File: config.mk
export PLATFORM = asap7
export DESIGN_NAME = rtc_apb_master
export DESIGN_NICKNAME = d
export VERILOG_FILES = /design/src/rtl/rtc_apb_pkg.sv /design/src/rtl/rtc_apb_master.sv
export SDC_FILE = /design/constraint.sdc
export NUM_CORES = 1
export LEC_CHECK = 0
export BUFFER_PORTS_ARGS = -buffer_cell BUFx2_ASAP7_75t_R
export CORE_ASPECT_RATIO = 1.4
export CORE_UTILIZATION = 44
export CORNER = TC
export CTS_CLUSTER_SIZE = 8
export DETAILED_ROUTE_END_ITERATION = 8
export GPL_ROUTABILITY_DRIVEN = 0
export HOLD_SLACK_MARGIN = 12.0
export PLACE_DENSITY_LB_ADDON = 0.08
export SLEW_MARGIN = 20
export SYNTH_ARGS = -nofsm -noshare
export SYNTH_HDL_FRONTEND = slang
export SYNTH_SLANG_ARGS = --single-unit
File: constraint.sdc
# times in ps, capacitances in fF
create_clock -name CLK_APB -period 592 [get_ports CLK_APB]
set_input_delay 88.8 -clock CLK_APB [delete_from_list [all_inputs] [get_ports CLK_APB]]
set_output_delay 88.8 -clock CLK_APB [all_outputs]
set_load 0.5 [all_outputs]
File: src/rtl/rtc_apb_pkg.sv
// Shared types for the RTC APB requester: FSM state encoding and the
// command/response records exchanged at the default 32-bit widths.
package rtc_apb_pkg;

    localparam int APB_ADDR_W = 32;
    localparam int APB_DATA_W = 32;

    typedef enum logic [1:0] {
        IDLE   = 2'd0,
        SETUP  = 2'd1,
        ACCESS = 2'd2,
        RESP   = 2'd3
    } apb_state_e;

    typedef struct packed {
        logic                  write;
        logic [APB_ADDR_W-1:0] addr;
        logic [APB_DATA_W-1:0] wdata;
    } apb_req_t;

    typedef struct packed {
        logic [APB_DATA_W-1:0] rdata;
        logic                  err;
        logic                  timeout;
    } apb_rsp_t;

    // Width of the ACCESS wait counter: enough to hold timeout_cycles, never below 1 bit.
    function automatic int wait_cnt_width(input int timeout_cycles);
        int w;
        w = (timeout_cycles < 1) ? 1 : $clog2(timeout_cycles + 1);
        return (w < 1) ? 1 : w;
    endfunction

endpackage

File: src/rtl/rtc_apb_master.sv
// Single-outstanding APB requester: one request in, one SETUP/ACCESS
// transfer out, one response back, with an optional PREADY timeout.
module rtc_apb_master
    import rtc_apb_pkg::*;
#(
    parameter int ADDR_W         = 32,
    parameter int DATA_W         = 32,
    parameter int TIMEOUT_CYCLES = 16
) (
    input  logic              CLK_APB,
    input  logic              rstn_i,
    input  logic              req_valid_i,
    output logic              req_ready_o,
    input  logic              req_write_i,
    input  logic [ADDR_W-1:0] req_addr_i,
    input  logic [DATA_W-1:0] req_wdata_i,
    output logic              rsp_valid_o,
    input  logic              rsp_ready_i,
    output logic [DATA_W-1:0] rsp_rdata_o,
    output logic              rsp_err_o,
    output logic              rsp_timeout_o,
    output logic              PSEL,
    output logic              PENABLE,
    output logic              PWRITE,
    output logic [ADDR_W-1:0] PADDR,
    output logic [DATA_W-1:0] PWDATA,
    input  logic              PREADY,
    input  logic              PSLVERR,
    input  logic [DATA_W-1:0] PRDATA
);

    localparam int               CNT_W    = wait_cnt_width(TIMEOUT_CYCLES);
    // Counter value at which one more stalled edge exhausts the timeout.
    localparam logic [CNT_W-1:0] CNT_LAST = CNT_W'(TIMEOUT_CYCLES - 1);

    apb_state_e        state_reg, state_next;
    logic              cmd_write_reg, cmd_write_next;
    logic [ADDR_W-1:0] cmd_addr_reg, cmd_addr_next;
    logic [DATA_W-1:0] cmd_wdata_reg, cmd_wdata_next;
    logic [CNT_W-1:0]  wait_cnt_reg, wait_cnt_next;
    logic [DATA_W-1:0] rsp_rdata_reg, rsp_rdata_next;
    logic              rsp_err_reg, rsp_err_next;
    logic              rsp_timeout_reg, rsp_timeout_next;
    logic              apb_active;

    // State, command and response registers; reset drops any transfer in flight.
    always_ff @(posedge CLK_APB or negedge rstn_i) begin
        if (!rstn_i) begin
            state_reg       <= IDLE;
            cmd_write_reg   <= 1'b0;
            cmd_addr_reg    <= '0;
            cmd_wdata_reg   <= '0;
            wait_cnt_reg    <= '0;
            rsp_rdata_reg   <= '0;
            rsp_err_reg     <= 1'b0;
            rsp_timeout_reg <= 1'b0;
        end else begin
            state_reg       <= state_next;
            cmd_write_reg   <= cmd_write_next;
            cmd_addr_reg    <= cmd_addr_next;
            cmd_wdata_reg   <= cmd_wdata_next;
            wait_cnt_reg    <= wait_cnt_next;
            rsp_rdata_reg   <= rsp_rdata_next;
            rsp_err_reg     <= rsp_err_next;
            rsp_timeout_reg <= rsp_timeout_next;
        end
    end

    // Next-state logic: accept, run SETUP/ACCESS, capture the result, hand it back.
    always_comb begin
        state_next       = state_reg;
        cmd_write_next   = cmd_write_reg;
        cmd_addr_next    = cmd_addr_reg;
        cmd_wdata_next   = cmd_wdata_reg;
        wait_cnt_next    = wait_cnt_reg;
        rsp_rdata_next   = rsp_rdata_reg;
        rsp_err_next     = rsp_err_reg;
        rsp_timeout_next = rsp_timeout_reg;
        case (state_reg)
            IDLE: begin
                if (req_valid_i) begin
                    cmd_write_next = req_write_i;
                    cmd_addr_next  = req_addr_i;
                    // Reads store zero so PWDATA is zero without extra muxing later.
                    cmd_wdata_next = req_write_i ? req_wdata_i : '0;
                    wait_cnt_next  = '0;
                    state_next     = SETUP;
                end
            end
            SETUP: begin
                state_next = ACCESS;
            end
            ACCESS: begin
                // PREADY is tested first so a completion on the expiry edge wins.
                if (PREADY) begin
                    rsp_rdata_next   = (!cmd_write_reg && !PSLVERR) ? PRDATA : '0;
                    rsp_err_next     = PSLVERR;
                    rsp_timeout_next = 1'b0;
                    state_next       = RESP;
                end else begin
                    wait_cnt_next = wait_cnt_reg + 1'b1;
                    if ((TIMEOUT_CYCLES != 0) && (wait_cnt_reg == CNT_LAST)) begin
                        rsp_rdata_next   = '0;
                        rsp_err_next     = 1'b1;
                        rsp_timeout_next = 1'b1;
                        state_next       = RESP;
                    end
                end
            end
            RESP: begin
                if (rsp_ready_i) begin
                    rsp_rdata_next   = '0;
                    rsp_err_next     = 1'b0;
                    rsp_timeout_next = 1'b0;
                    state_next       = IDLE;
                end
            end
            default: begin
                state_next = IDLE;
            end
        endcase
    end

    assign apb_active    = (state_reg == SETUP) || (state_reg == ACCESS);
    assign req_ready_o   = (state_reg == IDLE);
    assign rsp_valid_o   = (state_reg == RESP);
    assign rsp_rdata_o   = rsp_rdata_reg;
    assign rsp_err_o     = rsp_err_reg;
    assign rsp_timeout_o = rsp_timeout_reg;
    assign PSEL          = apb_active;
    assign PENABLE       = (state_reg == ACCESS);
    assign PWRITE        = apb_active & cmd_write_reg;
    assign PADDR         = apb_active ? cmd_addr_reg : '0;
    assign PWDATA        = apb_active ? cmd_wdata_reg : '0;

endmodule

==> flow_summary.ini <==
[floorplan]
dieArea_sq_um = 219
start_util = 0.450
num_rows = 55
die_y_um = 17.1
ios = 206
core_sq_um = 160
die_w_um = 12.8

[route]
via_count = 5431
drt-initial-drc-count = 138
dr.pass1.iters = 4
wl_um = 1640
antenna_left = 0
route.detailed.drc = 0
avgRoutedWirePerCell_um = 1.84
vias_per_cell = 6.12

[critical_path]
regToRegStartpoint = state_reg[0]$_DFFE_PN0P_
path_class = flop to output pin
worstPathRequired_ps = 503
crit_start = state_reg[0]$_DFFE_PN0P_
arrival_ps = 338
rrSetupSlack_ps = 237
cp-start-kind = flop
end_kind = output pin
critPathMaxFanout = 35

[placed_design]
place_area_sq_um = 92.5
dp_hpwl_um = 1220
io_buffers = 205

[clock_network]
cts_made_buffers = 9
postCtsSetupBuffers = 0
h-tree-depth = 3
clk-insertion-delay-late_ps = 66
post_cts_resized = 0
holdBufCountCts = 0
cts.sinks = 106
cts-root-buf = BUFx4
max-clock-path-buffers = 2
cts.reportedPaths.clkPinSlew_ps = 34
cts_tree = done

[sta]
rsz0062_at_grt = no
setup_tns_ps = 0
finalMaxSlewViolations = 0
min_period_over_period = 0.721
worst_pin_slew_ps = 216
max_freq_ghz = 2.34
fin_skew_ps = 4.72
finalCriticalPeriod_ps = 427
hold_viol = 0
finalSetupViolCount = 0
relSlewSlack = 0.325

[power_and_ir_drop]
cellLeakagePower_nw = 62.4
total_power_uw = 934
power_density_nw_per_um2 = 9930
irDropWorstVdd_mv = 7.16

[global_routing]
grt_pass1_vias = 5186
grt_max_degree = 65
grt_pass1_wl_um = 2580
busiest_layer = M2
grt_use_m3 = 0.173
grt-ovfl-total = 0
track_usage = 0.0904
grtUsagem4 = 0.0360
globalRoutem2Util = 0.186

[layout]
fin_nets = 875
fillers = 941
fin_area_sq_um = 94.1
diodes = 0
drive_above_1_share = 0.350
area_growth_syn_to_layout_pct = 30.9

[yosys]
synth_cells = 477
yosys_warnings = 1
synth_top_area_frac = 0.559
avgSynthCellArea_sq_um = 0.151
yosys-top-cells-area = DFFASRHQNx1 56%, NOR2x1 12%, AO21x1 8.3%
synth_cell_types = 27
synth_ff_type = DFFASRHQNx1
yosysMostFrequentCell = DFFASRHQNx1
async_flop_share = 1.00
yosys.area.top_type = DFFASRHQNx1
netlist_area_sq_um = 71.9
synth_common_cells = 106 x DFFASRHQNx1, 101 x NOR2x1, 72 x INVx1
yosysSeqAreaShare = 0.559
synth_seq_cells = 106

[hold_path]
min_from = PRDATA[18]
min_path_type = input pin to flop

[run_status]
status = complete, no violations

[job]
maxCapViolCount = 0
cell families (layout without fill, tap and decap cells):
| kind of cell | Yosys count | count (layout) | share of synthesized area |
|---|---|---|---|
| DFF | 106 | 106 | 0.559 |
| buffers and inverters | 107 | 302 | 0.0866 |
| AOI/OAI and AO/OA | 110 | 110 | 0.163 |
| and+or+nand+nor | 151 | 151 | 0.186 |
| other | 1 | 106 | 0.000609 |
| xor gates and xnor gates | 2 | 2 | 0.00446 |
report_power, final:
part	leakage [nW]	internal (mW)	switching [mW]
clock	1.94	0.0396	0.0722
sequential	16.8	0.303	0.0670
combinational	43.7	0.222	0.230
cell type report:
type                       count  area (sq um)  share of cell area
multi-input combinational    263          25.4               0.270
clock inverter                 5         0.467             0.00496
tie                          106          4.64              0.0493
inverter                      74          3.28              0.0349
tap                          110          3.21              0.0341
sequential                   106          40.2               0.427
timing repair buffer         212          15.7               0.167
clock buffer                  11          1.17              0.0124
path summary, 6_finish.rpt:
path,cells past startpoint,endpoint
min in group asynchronous,1,cmd_wdata_reg[21]$_DFFE_PN0P_
worst min-delay path,2,rsp_rdata_o[18]$_DFFE_PN0P_
worst max-delay path,4,PWDATA[6]
worst min register to register,2,rsp_err_o$_DFFE_PN0P_
worst max register to register,4,rsp_rdata_o[12]$_DFFE_PN0P_
max in group asynchronous,2,cmd_addr_reg[22]$_DFFE_PN0P_
layer usage:
metal,wire (um),vias to the layer above
M2,541,2904
M6,0,0
M1,-,2002
M7,0,-
M5,138,0
M3,782,390
M4,173,135
critical path: stages, from the launching register on:
cell and delay (ps):
DFFASRHQNx1 97, XNOR2x2 44, BUFx3 69, NOR2x1 31, BUFx2 27
layout by cell type (no fill, tap or decap):
cell type	n
AO32x1	2
INVx6	1
OR2x2	1
BUFx6f	3
OR5x1	1
OA21x2	3
BUFx8	1
BUFx3	5
AO21x1	68
OAI21x1	4
AO22x2	30
BUFx2	205
NOR2x1	101
INVx1	72
INVx2	1
AND2x4	2
INVx5	1
NAND2x1	3
AND2x2	3
BUFx4	9
TIEHIx1	106
INVx3	2
AO22x1	2
AND3x1	36
XOR2x2	1
OR4x1	1
OA211x2	1
DFFASRHQNx1	106
OR3x1	2
XNOR2x2	1
AND4x1	1
INVx4	2
through the flow:
stage,hold WS (ps),setup WS [ps],util,cells
after global routing,27.7,148,0.590,887
after global placement,68.5,240,0.578,869
after CTS,32.7,164,0.590,887
final,32.6,165,0.590,887
after floorplan,67.2,308,-,582
after detailed placement,70.2,231,0.579,871
(Power assumes the default switching activity.)
